--- config.mk ---
export PLATFORM = asap7
export DESIGN_NAME = dkong3_sub_sched
export DESIGN_NICKNAME = d
export VERILOG_FILES = /design/src/rtl/dkong3_sub_pkg.sv /design/src/rtl/dkong3_sub_phase_gen.sv /design/src/rtl/dkong3_sub_sched.sv
export SDC_FILE = /design/constraint.sdc
export NUM_CORES = 1
export LEC_CHECK = 0
export ABC_AREA = 1
export BUFFER_PORTS_ARGS = -buffer_cell BUFx2_ASAP7_75t_R
export CAP_MARGIN = 20
export CELL_PAD_IN_SITES_DETAIL_PLACEMENT = 0
export CELL_PAD_IN_SITES_GLOBAL_PLACEMENT = 1
export CORE_MARGIN = 1
export CORE_UTILIZATION = 40
export CORNER = BC
export DETAILED_ROUTE_END_ITERATION = 10
export PLACE_DENSITY = 0.83
export SLEW_MARGIN = 20
export SYNTH_ARGS = -nofsm -noshare
export SYNTH_HDL_FRONTEND = slang
export SYNTH_HIERARCHICAL = 1
export SYNTH_MINIMUM_KEEP_SIZE = 0
export SYNTH_SLANG_ARGS = --single-unit
--- constraint.sdc ---
# times in ps, capacitances in fF
create_clock -name I_SUBCLK -period 590 [get_ports I_SUBCLK]
set_input_delay 29.5 -clock I_SUBCLK [delete_from_list [all_inputs] [get_ports I_SUBCLK]]
set_output_delay 29.5 -clock I_SUBCLK [all_outputs]
set_load 1 [all_outputs]
--- src/rtl/dkong3_sub_pkg.sv ---
// Shared definitions for the sound sub-CPU scheduler: default timing and ROM
// window parameters, the CPU identifiers and the arbiter state encoding.
package dkong3_sub_pkg;

  localparam int unsigned DEF_CLK_DIV  = 12;
  localparam logic [15:0] DEF_ROM_BASE = 16'hE000;
  localparam int unsigned DEF_ROM_AW   = 13;

  localparam logic SUB0 = 1'b0;
  localparam logic SUB1 = 1'b1;

  typedef enum logic [2:0] {
    ST_IDLE = 3'd0,
    ST_CHK0 = 3'd1,
    ST_REQ0 = 3'd2,
    ST_CHK1 = 3'd3,
    ST_REQ1 = 3'd4,
    ST_DONE = 3'd5
  } sched_state_e;

endpackage

--- src/rtl/dkong3_sub_phase_gen.sv ---
// CPU cycle phase generator: phase counter, PHI2, odd/even flag and the
// one-tick CPU clock enable. The counter parks on its last value until the
// owner reports cycle_done, which stretches the CPU cycle.
//   clk, rst     : clock, synchronous active-high reset
//   cycle_done   : work for this CPU cycle is complete
//   stall        : cycle is being held at its last phase
//   cnt          : current phase, 0..CLK_DIV-1
//   ce           : one-tick enable at the start of each CPU cycle
//   phi2         : high for the second half of the cycle and while stalled
//   odd_or_even  : toggles on every enable
module dkong3_sub_phase_gen
  import dkong3_sub_pkg::*;
#(
  parameter int unsigned CLK_DIV = DEF_CLK_DIV,
  localparam int unsigned CNT_W  = $clog2(CLK_DIV)
) (
  input  logic             clk,
  input  logic             rst,
  input  logic             cycle_done,
  input  logic             stall,
  output logic [CNT_W-1:0] cnt,
  output logic             ce,
  output logic             phi2,
  output logic             odd_or_even
);

  localparam logic [CNT_W-1:0] CNT_LAST = CNT_W'(CLK_DIV - 1);
  localparam logic [CNT_W-1:0] CNT_HALF = CNT_W'(CLK_DIV / 2);

  logic [CNT_W-1:0] cnt_d;
  logic             ce_d;
  logic             odd_d;

  // Advance, wrap on completion, or hold at the last phase.
  always_comb begin
    cnt_d = CNT_W'(cnt + 1'b1);
    ce_d  = 1'b0;
    odd_d = odd_or_even;
    if (cnt == CNT_LAST) begin
      if (cycle_done) begin
        cnt_d = '0;
        ce_d  = 1'b1;
        odd_d = ~odd_or_even;
      end else begin
        cnt_d = cnt;
      end
    end
  end

  // PHI2 is computed from the next phase so it lines up with cnt.
  always_ff @(posedge clk) begin
    if (rst) begin
      cnt         <= '0;
      ce          <= 1'b0;
      phi2        <= 1'b0;
      odd_or_even <= 1'b0;
    end else begin
      cnt         <= cnt_d;
      ce          <= ce_d;
      phi2        <= (cnt_d >= CNT_HALF) || stall;
      odd_or_even <= odd_d;
    end
  end

endmodule

--- src/rtl/dkong3_sub_sched.sv ---
// Cycle scheduler and program-ROM arbiter for the two sound sub-CPUs.
// Each CPU cycle, CPU0 then CPU1 get one slot on the shared ROM port; reads
// inside the ROM window are fetched and latched, everything else is skipped.
// A late ROM answer holds the cycle at its last phase until both slots finish.
//   I_SUBCLK, I_SUB_RESET          : clock, synchronous active-high reset
//   I_SUBn_ADDR / I_SUBn_RNW       : CPU address bus and read/write strobe
//   O_CPU_CE, O_PHI2, O_ODD_OR_EVEN: shared CPU/APU timing
//   O_ROM_REQ / O_ROM_ADDR         : ROM read request, {cpu_id, offset}
//   I_ROM_ACK / I_ROM_DATA         : one-tick answer with data
//   O_SUBn_ROM_DO                  : latched ROM byte per CPU
//   O_STALL                        : cycle held waiting for the ROM
module dkong3_sub_sched
  import dkong3_sub_pkg::*;
#(
  parameter int unsigned CLK_DIV  = DEF_CLK_DIV,
  parameter logic [15:0] ROM_BASE = DEF_ROM_BASE,
  parameter int unsigned ROM_AW   = DEF_ROM_AW
) (
  input  logic              I_SUBCLK,
  input  logic              I_SUB_RESET,
  input  logic [15:0]       I_SUB0_ADDR,
  input  logic              I_SUB0_RNW,
  input  logic [15:0]       I_SUB1_ADDR,
  input  logic              I_SUB1_RNW,
  output logic              O_CPU_CE,
  output logic              O_PHI2,
  output logic              O_ODD_OR_EVEN,
  output logic              O_ROM_REQ,
  output logic [ROM_AW:0]   O_ROM_ADDR,
  input  logic              I_ROM_ACK,
  input  logic [7:0]        I_ROM_DATA,
  output logic [7:0]        O_SUB0_ROM_DO,
  output logic [7:0]        O_SUB1_ROM_DO,
  output logic              O_STALL
);

  localparam int unsigned      CNT_W    = $clog2(CLK_DIV);
  localparam logic [CNT_W-1:0] CNT_LAST = CNT_W'(CLK_DIV - 1);

  sched_state_e     state_q, state_d;
  logic [CNT_W-1:0] cnt;
  logic             at_end;
  logic             cycle_done;
  logic             stall_c;
  logic             hit0, hit1;
  logic             rom_req_d;
  logic [ROM_AW:0]  rom_addr_d;
  logic [7:0]       do0_d, do1_d;

  assign at_end     = (cnt == CNT_LAST);
  assign cycle_done = (state_q == ST_DONE);
  assign stall_c    = at_end && !cycle_done;
  assign hit0       = I_SUB0_RNW && (I_SUB0_ADDR >= ROM_BASE);
  assign hit1       = I_SUB1_RNW && (I_SUB1_ADDR >= ROM_BASE);

  dkong3_sub_phase_gen #(
    .CLK_DIV (CLK_DIV)
  ) u_phase (
    .clk         (I_SUBCLK),
    .rst         (I_SUB_RESET),
    .cycle_done  (cycle_done),
    .stall       (stall_c),
    .cnt         (cnt),
    .ce          (O_CPU_CE),
    .phi2        (O_PHI2),
    .odd_or_even (O_ODD_OR_EVEN)
  );

  // Arbiter next state; the request line is high exactly while in a REQ state.
  always_comb begin
    state_d    = state_q;
    rom_req_d  = 1'b0;
    rom_addr_d = O_ROM_ADDR;
    do0_d      = O_SUB0_ROM_DO;
    do1_d      = O_SUB1_ROM_DO;
    case (state_q)
      ST_IDLE: begin
        if (cnt == '0) state_d = ST_CHK0;
      end
      ST_CHK0: begin
        if (hit0) begin
          state_d    = ST_REQ0;
          rom_req_d  = 1'b1;
          rom_addr_d = {SUB0, I_SUB0_ADDR[ROM_AW-1:0]};
        end else begin
          state_d = ST_CHK1;
        end
      end
      ST_REQ0: begin
        if (I_ROM_ACK) begin
          do0_d   = I_ROM_DATA;
          state_d = ST_CHK1;
        end else begin
          rom_req_d = 1'b1;
        end
      end
      ST_CHK1: begin
        if (hit1) begin
          state_d    = ST_REQ1;
          rom_req_d  = 1'b1;
          rom_addr_d = {SUB1, I_SUB1_ADDR[ROM_AW-1:0]};
        end else begin
          state_d = ST_DONE;
        end
      end
      ST_REQ1: begin
        if (I_ROM_ACK) begin
          do1_d   = I_ROM_DATA;
          state_d = ST_DONE;
        end else begin
          rom_req_d = 1'b1;
        end
      end
      ST_DONE: begin
        if (at_end) state_d = ST_IDLE;
      end
      default: state_d = ST_IDLE;
    endcase
  end

  // State and registered outputs.
  always_ff @(posedge I_SUBCLK) begin
    if (I_SUB_RESET) begin
      state_q       <= ST_IDLE;
      O_ROM_REQ     <= 1'b0;
      O_ROM_ADDR    <= '0;
      O_SUB0_ROM_DO <= '0;
      O_SUB1_ROM_DO <= '0;
      O_STALL       <= 1'b0;
    end else begin
      state_q       <= state_d;
      O_ROM_REQ     <= rom_req_d;
      O_ROM_ADDR    <= rom_addr_d;
      O_SUB0_ROM_DO <= do0_d;
      O_SUB1_ROM_DO <= do1_d;
      O_STALL       <= stall_c;
    end
  end

endmodule

==> results of run 1 <==
kinds of logic (layout without fill, tap and decap cells):
logic type	after synthesis	count (layout)	synth area share
simple gates	93	93	0.271
compound gates	76	76	0.254
buf+inv	84	159	0.123
flops	42	42	0.352
flip-flops by register name, summed over array words and instances (netlist names):
register             count
O_ROM_ADDR              14
O_SUB0_ROM_DO            8
O_SUB1_ROM_DO            8
u_phase/cnt              4
state_q                  3
O_ROM_REQ                1
O_STALL                  1
u_phase/ce               1
u_phase/odd_or_even      1
u_phase/phi2             1
worst paths after layout:
path / start / to / slack [ps] / cells past startpoint
hold reg to reg: u_phase/odd_or_even$_SDFFE_PP0P_ / u_phase/odd_or_even$_SDFFE_PP0P_ / 42 / 1
setup / recovery: state_q[0]$_SDFFE_PP0P_ / O_ROM_ADDR[9]$_SDFFE_PP0P_ / 308 / 7
hold / removal: I_SUB0_ADDR[12] / O_ROM_ADDR[12]$_SDFFE_PP0P_ / 12 / 5
setup reg to reg: state_q[0]$_SDFFE_PP0P_ / O_ROM_ADDR[9]$_SDFFE_PP0P_ / 308 / 7
Yosys cell counts (all sizes together):
| library cell | instances | area share |
|---|---|---|
| OAI21 | 35 | 0.12 |
| DFFHQN | 42 | 0.35 |
| OA211 | 16 | 0.054 |
| OA21 | 4 | 0.012 |
| NOR2 | 29 | 0.080 |
| INV | 72 | 0.093 |
| AOI22 | 1 | 0.0042 |
| AND2 | 8 | 0.022 |
| NAND2 | 47 | 0.13 |
| AND3 | 2 | 0.0050 |
| NAND3 | 5 | 0.027 |
| NOR3 | 2 | 0.0092 |
| BUF | 12 | 0.030 |
| AOI21 | 20 | 0.067 |
through the flow:
step | area (um^2) | hold slack (ps) | worst slack [ps]
2_1_floorplan | 34.8 | 24.2 | 393
3_3_place_gp | 41.5 | 40.8 | 307
3_5_place_dp | 41.5 | 41.5 | 301
4_1_cts | 42.0 | 0.0424 | 306
5_1_grt | 42.1 | 9.86 | 293
6_report | 42.1 | 11.9 | 308
power groups by stage:
stage	registers [uW]	logic (uW)	clock network [uW]
after floorplan	136	99.9	0
after detailed placement	143	110	0
after CTS	138	111	52.8
after global placement	143	110	0
after global routing	139	116	55.3
final	138	110	51.5
worst max-delay path, delay by kind of cell, from the launching register on:
kind / cells / cell delay, ps
AO/OA/AOI/OAI: 1 / 17
AND/OR/NAND/NOR: 5 / 174
buffers and inverters: 1 / 15
flip-flops: 1 / 66
what timing repair did:
action | 4_1_cts | 5_1_grt
hold buffers | 0 | 1
hold endpoints to repair | 0 | 2
gates resized for setup | 0 | 0
layout make-up:
cell class                      instances  area, um^2  share of cell area
Clock buffer                            6       0.481              0.0114
Clock inverter                          1      0.0729             0.00173
Inverter                               72        3.24              0.0769
Multi-Input combinational cell        169        18.3               0.434
Sequential cell                        42        12.2               0.291
Tap cell                               68        1.98              0.0471
Timing Repair Buffer                   80        5.83               0.139
per-layer routing:
layer  part of all wire  vias up  track usage
M3                 0.43      108        0.108
M6                    0        0            0
M1                    -     1051            -
M5                0.048        0       0.0276
M7                    0        -            0
M4                 0.12       33       0.0392
M2                 0.40     1193        0.127
==> qor.csv, run 1 <==
stage,metric,value,unit
timing,Max Clock Freq,3550,MHz
power,Peak supply drop,0.00183,V
critical_path,critical path peak fanout,28,
layout,fin util,0.494,
clocking,Post-CTS Setup Bufs,0,
critical_path,CP Class,reg -> reg,
synth,synthesized area,34.8,um^2
global_routing,vias in the first global route,2391,
route,vias per cell,5.45,
power,Sw Ratio,0.375,
clocking,clk sinks,42,
critical_path,critical path required time,629,ps
timing,RSZ-0062 raised after global routing,false,
clocking,CTS tree,built,
route,Vias,2385,
status,status,completed,
route,M3 wire length,249,um
floorplan,total die area,128,um^2
route,# DRC,0,
route,number of DRC markers in iteration 0,36,
layout,"commonest cells after routing, fill and taps aside","BUFx2 (85), INVx1 (69), DFFHQNx1 (42)",
power,Comb pwr share,0.366,
timing,final cycle utilization of the critical path,0.478,
layout,Non-Filler Instances,438,
power,clock share of power,0.172,
layout,Final nets,415,
floorplan,row count,34,
route,antenna-violating nets left,0,
critical_path,Slowest cell on crit path,DFFHQNx1,
clocking,"Clk pin slew, worst setup/hold paths",28,ps
clocking,H-tree Lvls,2,
route,drt pass-1 iters,3,
timing,Worst Tran Pin Value,218,ps
clocking,"Clk Latency, worst-skew pair",40,ps
floorplan,Core ar.,85.3,um^2
power,Net Sw Power,112,uW
global_routing,total global routing overflow,0,
timing,Final min period,282,ps
floorplan,total I/O pin count,80,
synth,YS warnings,33,
timing,setup TNS,0,ps
placed_design,Post-Place Cells,430,
synth,cells after synthesis,295,
route,M4 routed WL,72,um
layout,"most common cell after layout, fill and taps aside",BUFx2,
synth,#FFs+latches synth,42,
timing,max_slew headroom,0.318,
critical_path,Arrival @ worst endpoint,321,ps
hold_path,HP Class,in -> reg,
timing,"Slew Viols, Final",0,
critical_path,CP startpoint kind,register,
clocking,Longest Clk Path Bufs,2,
critical_path,CP max stage delay,66,ps
floorplan,Die X,11.3,um
power,total power,299,uW
timing,final setup fails,0,
run,Max Cap Violations,0,
power,Pleak,0.0260,uW
route,Routed M2 length,233,um
layout,Layout fillers,486,
power,Flop pwr share,0.462,
power,Power Dens Cells,7110,nW/um^2
layout,fraction of layout cells with a size suffix above 1,0.349,
layout,diode count,0,
placed_design,Post-DP HPWL,483,um
critical_path,Worst setup EP type,register,
route,final WL,584,um
global_routing,Global Route Usage Sum,0.0608,
synth,sequential element share of the synthesized area,0.352,
timing,skew final,3.39,ps
timing,final hold violations,0,
layout,area grow syn2layout,21.0,%
synth,Avg Synthesized Cell Area,0.118,um^2
placed_design,number of port buffers,79,
synth,Yosys cell types,22,
floorplan,die height,11.3,um
global_routing,first-pass GRT wire length,1.00,mm
synth,Syn Nets,340,
critical_path,crit-path cells,INVx2 > NAND2x2 > NOR2x2 > NAND2x2 > NAND2x2 > OAI21x1 > NOR2x1,
clocking,root buffer cell,BUFx2,
floorplan,initial core utilization,0.408,
clocking,total CTS buffers,5,
power,P_int,187,uW
route,mean routed wirelength per cell,1.33,um
critical_path,cell mode on critical path,NAND2x2,
placed_design,Final GP Congestion,0.537,
global_routing,pin count of the biggest net entering global routing,34,
No activity file was read; power rests on OpenSTA's default activity.
==> inputs of run 2 (changes only) <==
- ABC_AREA: 1 -> 0
- CORE_UTILIZATION: 40 -> 39
- clock period: 590 -> 290 ps (I/O delays scaled with it)
==> run 2 against run 1 <==
  * Clock skew up 0.72 ps
  * Register-to-register slack worse by 230 ps
  * Sequential cell count unchanged
  * Highest routed layer unchanged
==> qor.csv, run 2 <==
stage,metric,value,unit,change
floorplan,total I/O pin count,80,,unchanged
layout,diode count,0,,unchanged
layout,"commonest cells after routing, fill and taps aside","BUFx2 (98), DFFHQNx1 (42), INVx1 (42)",,
synth,ys flop type,DFFHQNx1,,
timing,final setup fails,0,,unchanged
timing,Max Clock Freq,4710,MHz,+33%
global_routing,first-pass GRT wire length,1.00,mm,about the same
critical_path,Worst Setup SP,state_q[0]$_SDFFE_PP0P_,,
clocking,"Clk pin slew, worst setup/hold paths",34,ps,+6 ps
timing,Worst Tran Pin Value,121,ps,-96.9 ps
critical_path,Worst setup EP type,register,,
layout,fraction of layout cells with a size suffix above 1,0.471,,+0.123
layout,largest register by flop count,O_ROM_ADDR,,
timing,"Slew Viols, Final",0,,unchanged
floorplan,row count,32,,-5.9%
layout,Layout fillers,437,,-10%
timing,skew final,4.11,ps,+0.722 ps
synth,YS warnings,33,,unchanged
synth,#FFs+latches synth,42,,unchanged
timing,final worst slack,77.7,ps,-230 ps
synth,synthesized area,30.2,um^2,-13%
floorplan,Core ar.,75.6,um^2,-11%
timing,final cycle utilization of the critical path,0.732,,+0.254
floorplan,initial core utilization,0.400,,-0.00831
synth,Syn Nets,290,,-15%
placed_design,Final GP Congestion,0.523,,-2.5%
power,Peak supply drop,0.00405,V,+120%
critical_path,critical path required time,330,ps,-299 ps
placed_design,number of port buffers,79,,unchanged
synth,Yosys cell types,28,,+27%
clocking,"Clk Latency, worst-skew pair",42,ps,+2 ps
clocking,CTS tree,built,,
critical_path,critical path peak fanout,16,,-43%
synth,Avg Synthesized Cell Area,0.123,um^2,+4.6%
power,Power Dens Cells,15400,nW/um^2,+120%
clocking,H-tree Lvls,2,,unchanged
critical_path,Arrival @ worst endpoint,253,ps,-69 ps
layout,Largest register FFs,14,,unchanged
placed_design,pre-CTS WS,77.5,ps,-224 ps
route,number of DRC markers in iteration 0,87,,+140%
power,Pleak,0.0251,uW,-3.3%
layout,"most common cell after layout, fill and taps aside",BUFx2,,
route,final WL,631,um,+8.0%
clocking,total CTS buffers,5,,unchanged
global_routing,pin count of the biggest net entering global routing,32,,-5.9%
status,status,completed,,
synth,async set or reset register ratio after synthesis,0,,unchanged
clocking,root buffer cell,BUFx2,,
timing,final hold violations,0,,unchanged
global_routing,vias in the first global route,2294,,-4.1%
layout,largest registers,"O_ROM_ADDR (14), O_SUB0_ROM_DO (8), O_SUB1_ROM_DO (8)",,
global_routing,Global Route Usage Sum,0.0688,,+0.00799
synth,cells after synthesis,245,,-17%
synth,largest cells by area after synthesis,"DFFHQNx1 (41%), OA211x2 (11%), INVx1 (6.1%)",,
route,mean routed wirelength per cell,1.60,um,+20%
clocking,Post-CTS Resized,0,,unchanged
synth,Yosys top cell by area,DFFHQNx1,,
floorplan,total die area,117,um^2,-9.0%
critical_path,CP Class,reg -> reg,,
timing,setup TNS,0,ps,unchanged
clocking,Longest Clk Path Bufs,2,,unchanged
hold_path,hold_sp,I_ROM_DATA[1],,
timing,Final min period,212,ps,-69.7 ps
clocking,clk sinks,42,,unchanged
synth,Commonest cells post-synth,"DFFHQNx1 (42), INVx1 (42), OA211x2 (29), NAND2x1 (20), AO21x1 (19)",,
route,# DRC,0,,unchanged
route,vias per cell,5.96,,+9.5%
synth,area share of the largest cell type after synthesis,0.405,,+0.0534
floorplan,die height,10.8,um,-4.6%
layout,area grow syn2layout,27.2,%,
critical_path,CP startpoint kind,register,,
route,drt pass-1 iters,3,,unchanged
placed_design,Post-DP HPWL,474,um,-1.8%
floorplan,Die X,10.8,um,-4.6%
route,Vias,2356,,-1.2%
global_routing,total global routing overflow,0,,unchanged
timing,max_slew headroom,0.620,,+0.303
route,antenna-violating nets left,0,,unchanged
hold_path,HP Class,in -> reg,,
timing,RSZ-0062 raised after global routing,false,,
synth,sequential element share of the synthesized area,0.405,,+0.0534
run,Max Cap Violations,0,,unchanged
critical_path,R2R Path Start,state_q[0]$_SDFFE_PP0P_,,
layout,Final nets,375,,-9.6%
==> run 2: cell type report <==
| class | instances | area, um^2 | area share |
|---|---|---|---|
| Sequential cell | 42 | 12.2 | 0.319 |
| Clock inverter | 2 | 0.219 | 0.00569 |
| Tap cell | 64 | 1.87 | 0.0486 |
| Inverter | 46 | 2.07 | 0.0539 |
| Timing Repair Buffer | 95 | 6.95 | 0.181 |
| Clock buffer | 6 | 0.802 | 0.0209 |
| Multi-Input combinational cell | 140 | 14.3 | 0.371 |
==> run 2: what timing repair did <==
item / CTS / global route
setup buffers: 0 / 0
hold endpoints to repair: 23 / 2
hold buffers: 13 / 1
==> run 2: metal layers <==
| layer | global-route usage | wire (um) |
|---|---|---|
| M5 | 0.0278 | 34 |
| M2 | 0.155 | 248 |
| M7 | 0 | 0 |
| M3 | 0.120 | 255 |
| M4 | 0.0385 | 91 |
| M6 | 0 | 0 |
==> run 2: critical path: stages, from the launching register on <==
cell and delay [ps]:
DFFHQNx1 65, NOR2x2 35, AND3x2 47, NOR2x2 30
OA211x2 28
==> run 2: worst paths after layout <==
| kind | slack, ps | cells past startpoint | endpoint |
|---|---|---|---|
| min | 2 | 3 | O_SUB0_ROM_DO[1]$_SDFFE_PP0P_ |
| min reg2reg | 49 | 2 | O_ROM_ADDR[13]$_SDFFE_PP0P_ |
| max | 78 | 4 | O_ROM_ADDR[10]$_SDFFE_PP0P_ |
| max reg2reg | 78 | 4 | O_ROM_ADDR[10]$_SDFFE_PP0P_ |
==> run 2: cells by family (layout without fill, tap and decap cells) <==
group,Yosys count,after routing,synth area share
and+or+nand+nor,76,76,0.237
buffers and inverters,63,149,0.122
AOI/OAI and AO/OA,61,61,0.219
DFF,42,42,0.405
xor gates and xnor gates,3,3,0.0164
==> run 2: per-stage QoR <==
stage               area (um^2)  hold WS [ps]  utilization  cells  total power, uW
floorplan                  30.2          9.23            -    245              406
global placement           36.4          31.1        0.481    373              435
detailed placement         36.4          31.8        0.481    373              435
CTS                        38.4          1.87        0.508    394              595
global route               38.4       0.00767        0.508    395              611
finish                     38.4          2.19        0.508    395              592
==> run 2: where the power goes <==
part           leakage (uW)  total [uW]  switching, uW  internal [uW]
Clock              0.000853         161           84.4           76.4
Combinational        0.0174         161           74.0           87.2
Sequential          0.00689         270           20.2            250
Total                0.0251         592            179            413
==> inputs of run 3 (changes only) <==
- clock period: 290 -> 210 ps (I/O delays scaled with it)
==> run 3 against run 2 <==
  * Worst hold slack lost 1.2 ps
  * Critical path type unchanged
  * Via count increased by 3.8%
  * Clock-buffer cell count up 1
  * Setup slack lost 59 ps
  * Largest power group unchanged
  * Core utilization up 1.4 points
  * Clock power is 26% higher
  * Total power increased by 37%
  * Sequential cell count is the same
  * Non-clock buffer count rose by 14
  * Critical endpoint is now O_ROM_ADDR[11]$_SDFFE_PP0P_
  * Largest cell class unchanged
  * Critical path depth unchanged
  * Cell area rose by 2.7%
  * Clock skew down 0.72 ps
==> qor.csv, run 3 (synthesis gave the netlist of run 2 again) <==
stage,metric,value,unit,change
timing,Max Clock Freq,5230,MHz,+11%
clocking,CTS Hold Buffers Added,17,,+4
floorplan,row count,32,,unchanged
route,Routed M2 length,257,um,+3.6%
clocking,total CTS buffers,5,,unchanged
critical_path,cell mode on critical path,NOR2x2,,
floorplan,total I/O pin count,80,,unchanged
clocking,"Clk Latency, worst-skew pair",40,ps,-2 ps
placed_design,placed cell areas,37.1,um^2,+1.9%
timing,final hold violations,0,,unchanged
clocking,CTS tree,built,,
clocking,Longest Clk Path Bufs,2,,unchanged
global_routing,Global Route Usage Sum,0.0706,,+0.00178
global_routing,pin count of the biggest net entering global routing,28,,-13%
run,Max Cap Violations,0,,unchanged
layout,largest registers,"O_ROM_ADDR (14), O_SUB0_ROM_DO (8), O_SUB1_ROM_DO (8)",,
layout,Non-Filler Instances,409,,+3.5%
layout,Register Area,12.2,um^2,unchanged
timing,RSZ-0062 raised after global routing,false,,
layout,largest register by flop count,O_ROM_ADDR,,
timing,final cycle utilization of the critical path,0.910,,+0.178
route,Top Metal Used,M5,,
timing,Worst Tran Pin Value,79.5,ps,-42.0 ps
layout,fraction of layout cells with a size suffix above 1,0.493,,+0.0215
floorplan,Core ar.,75.6,um^2,unchanged
critical_path,CP startpoint kind,register,,
critical_path,"Buf+Inv Stages, Crit Path",0,,unchanged
critical_path,R2R Path Start,state_q[0]$_SDFFE_PP0P_,,
timing,Final min period,191,ps,-21.2 ps
layout,"commonest cells after routing, fill and taps aside","BUFx2 (104), DFFHQNx1 (42), INVx1 (42)",,
critical_path,Arrival @ worst endpoint,231,ps,-22 ps
layout,"most common cell after layout, fill and taps aside",BUFx2,,
timing,skew final,3.39,ps,-0.720 ps
route,vias per cell,5.98,,+0.27%
clocking,H-tree Lvls,2,,unchanged
clocking,Post-CTS Setup Bufs,0,,unchanged
global_routing,total global routing overflow,0,,unchanged
route,M4 routed WL,83,um,-8.8%
timing,final setup fails,0,,unchanged
global_routing,first-pass GRT wire length,1.05,mm,+5.1%
floorplan,Die X,10.8,um,unchanged
global_routing,vias in the first global route,2400,,+4.6%
floorplan,initial core utilization,0.400,,unchanged
critical_path,critical path required time,250,ps,-81 ps
critical_path,crit-path cells,NOR2x2 > AND3x2 > NOR2x2 > OA211x2,,
power,Peak supply drop,0.00594,V,+47%
route,mean routed wirelength per cell,1.58,um,-0.82%
route,antenna-violating nets left,0,,unchanged
timing,max_slew headroom,0.752,,+0.131
layout,design area,39.5,um^2,+2.7%
power,Power Dens Cells,20600,nW/um^2,+34%
clocking,root buffer cell,BUFx2,,
layout,Largest register FFs,14,,unchanged
placed_design,Final GP Congestion,0.541,,+3.3%
status,status,completed,,
critical_path,CP Class,reg -> reg,,
layout,diode count,0,,unchanged
critical_path,critical path peak fanout,16,,unchanged
layout,Final nets,389,,+3.7%
clocking,"Clk pin slew, worst setup/hold paths",29,ps,-6 ps
layout,area grow syn2layout,30.6,%,
critical_path,Worst Setup SP,state_q[0]$_SDFFE_PP0P_,,
critical_path,CP max stage delay,60,ps,-5 ps
route,# DRC,0,,unchanged
critical_path,Crit path max-delay family,simple AND/OR/NAND/NOR gates,,
route,drt pass-1 iters,3,,unchanged
floorplan,total die area,117,um^2,unchanged
power,Pleak,0.0261,uW,+4.0%
placed_design,number of port buffers,79,,unchanged
floorplan,die height,10.8,um,unchanged
hold_path,HP Class,in -> reg,,
route,number of DRC markers in iteration 0,48,,-45%
placed_design,Post-DP HPWL,481,um,+1.5%
timing,setup TNS,0,ps,unchanged
critical_path,Worst setup EP type,register,,
route,final WL,648,um,+2.7%
route,M3 wire length,275,um,+7.8%
hold_path,hold_sp,I_ROM_DATA[3],,
placed_design,Post-Place Cells,381,,+2.1%
clocking,Post-CTS Resized,0,,unchanged
clocking,clk sinks,42,,unchanged
critical_path,Slowest cell on crit path,DFFHQNx1,,
layout,multi-input logic area,14.3,um^2,unchanged
timing,"Slew Viols, Final",0,,unchanged
route,Vias,2446,,+3.8%
layout,Layout fillers,418,,-4.3%
power,total power,813,uW,+37%
## run 3: changes by cell type in the layout (fill, tap and decap cells not counted), sizes merged
cell and change:
BUF +15, INV -1
## run 3: layout make-up
cell class	instances	share of cell area
repair buffers	109	0.205
clock inverters	1	0.00185
multi-input cells	140	0.362
clock buffers	7	0.0211
flip-flops and latches	42	0.310
well taps	64	0.0473
inverters	46	0.0525
## run 3: worst paths after layout
| check | cells after the start | endpoint | slack [ps] |
|---|---|---|---|
| max reg2reg | 4 | O_ROM_ADDR[11]$_SDFFE_PP0P_ | 19 |
| max | 4 | O_ROM_ADDR[11]$_SDFFE_PP0P_ | 19 |
| min reg2reg | 2 | O_ROM_ADDR[13]$_SDFFE_PP0P_ | 48 |
| min | 3 | O_SUB1_ROM_DO[3]$_SDFFE_PP0P_ | 1 |
## run 3: worst register-to-register path, stage delays in order (launching register included)
cell	delay (ps)
DFFHQNx1	60
NOR2x2	26
AND3x2	45
NOR2x2	31
OA211x2	29
## run 3: metal layers
layer | vias up | global-route usage
M4 | 39 | 0.0385
M3 | 159 | 0.126
M5 | 0 | 0.0274
M2 | 1234 | 0.156
M6 | 0 | 0
M7 | - | 0
M1 | 1014 | -
## run 3: report_power, final
group | switching, uW | leakage [uW] | internal [uW]
logic | 110 | 0.0185 | 132
clock network | 103 | 0.000723 | 99.7
registers | 24.4 | 0.00689 | 344
total | 238 | 0.0261 | 576
## run 3: stage by stage
step                      hold slack [ps]  utilization  setup slack (ps)
final                                1.02        0.522              18.9
after global placement               27.1        0.491              19.2
after floorplan                      5.23            -              40.2
after detailed placement             27.2        0.491              16.3
after CTS                           0.256        0.519              19.3
after global routing               0.0217        0.522              13.5
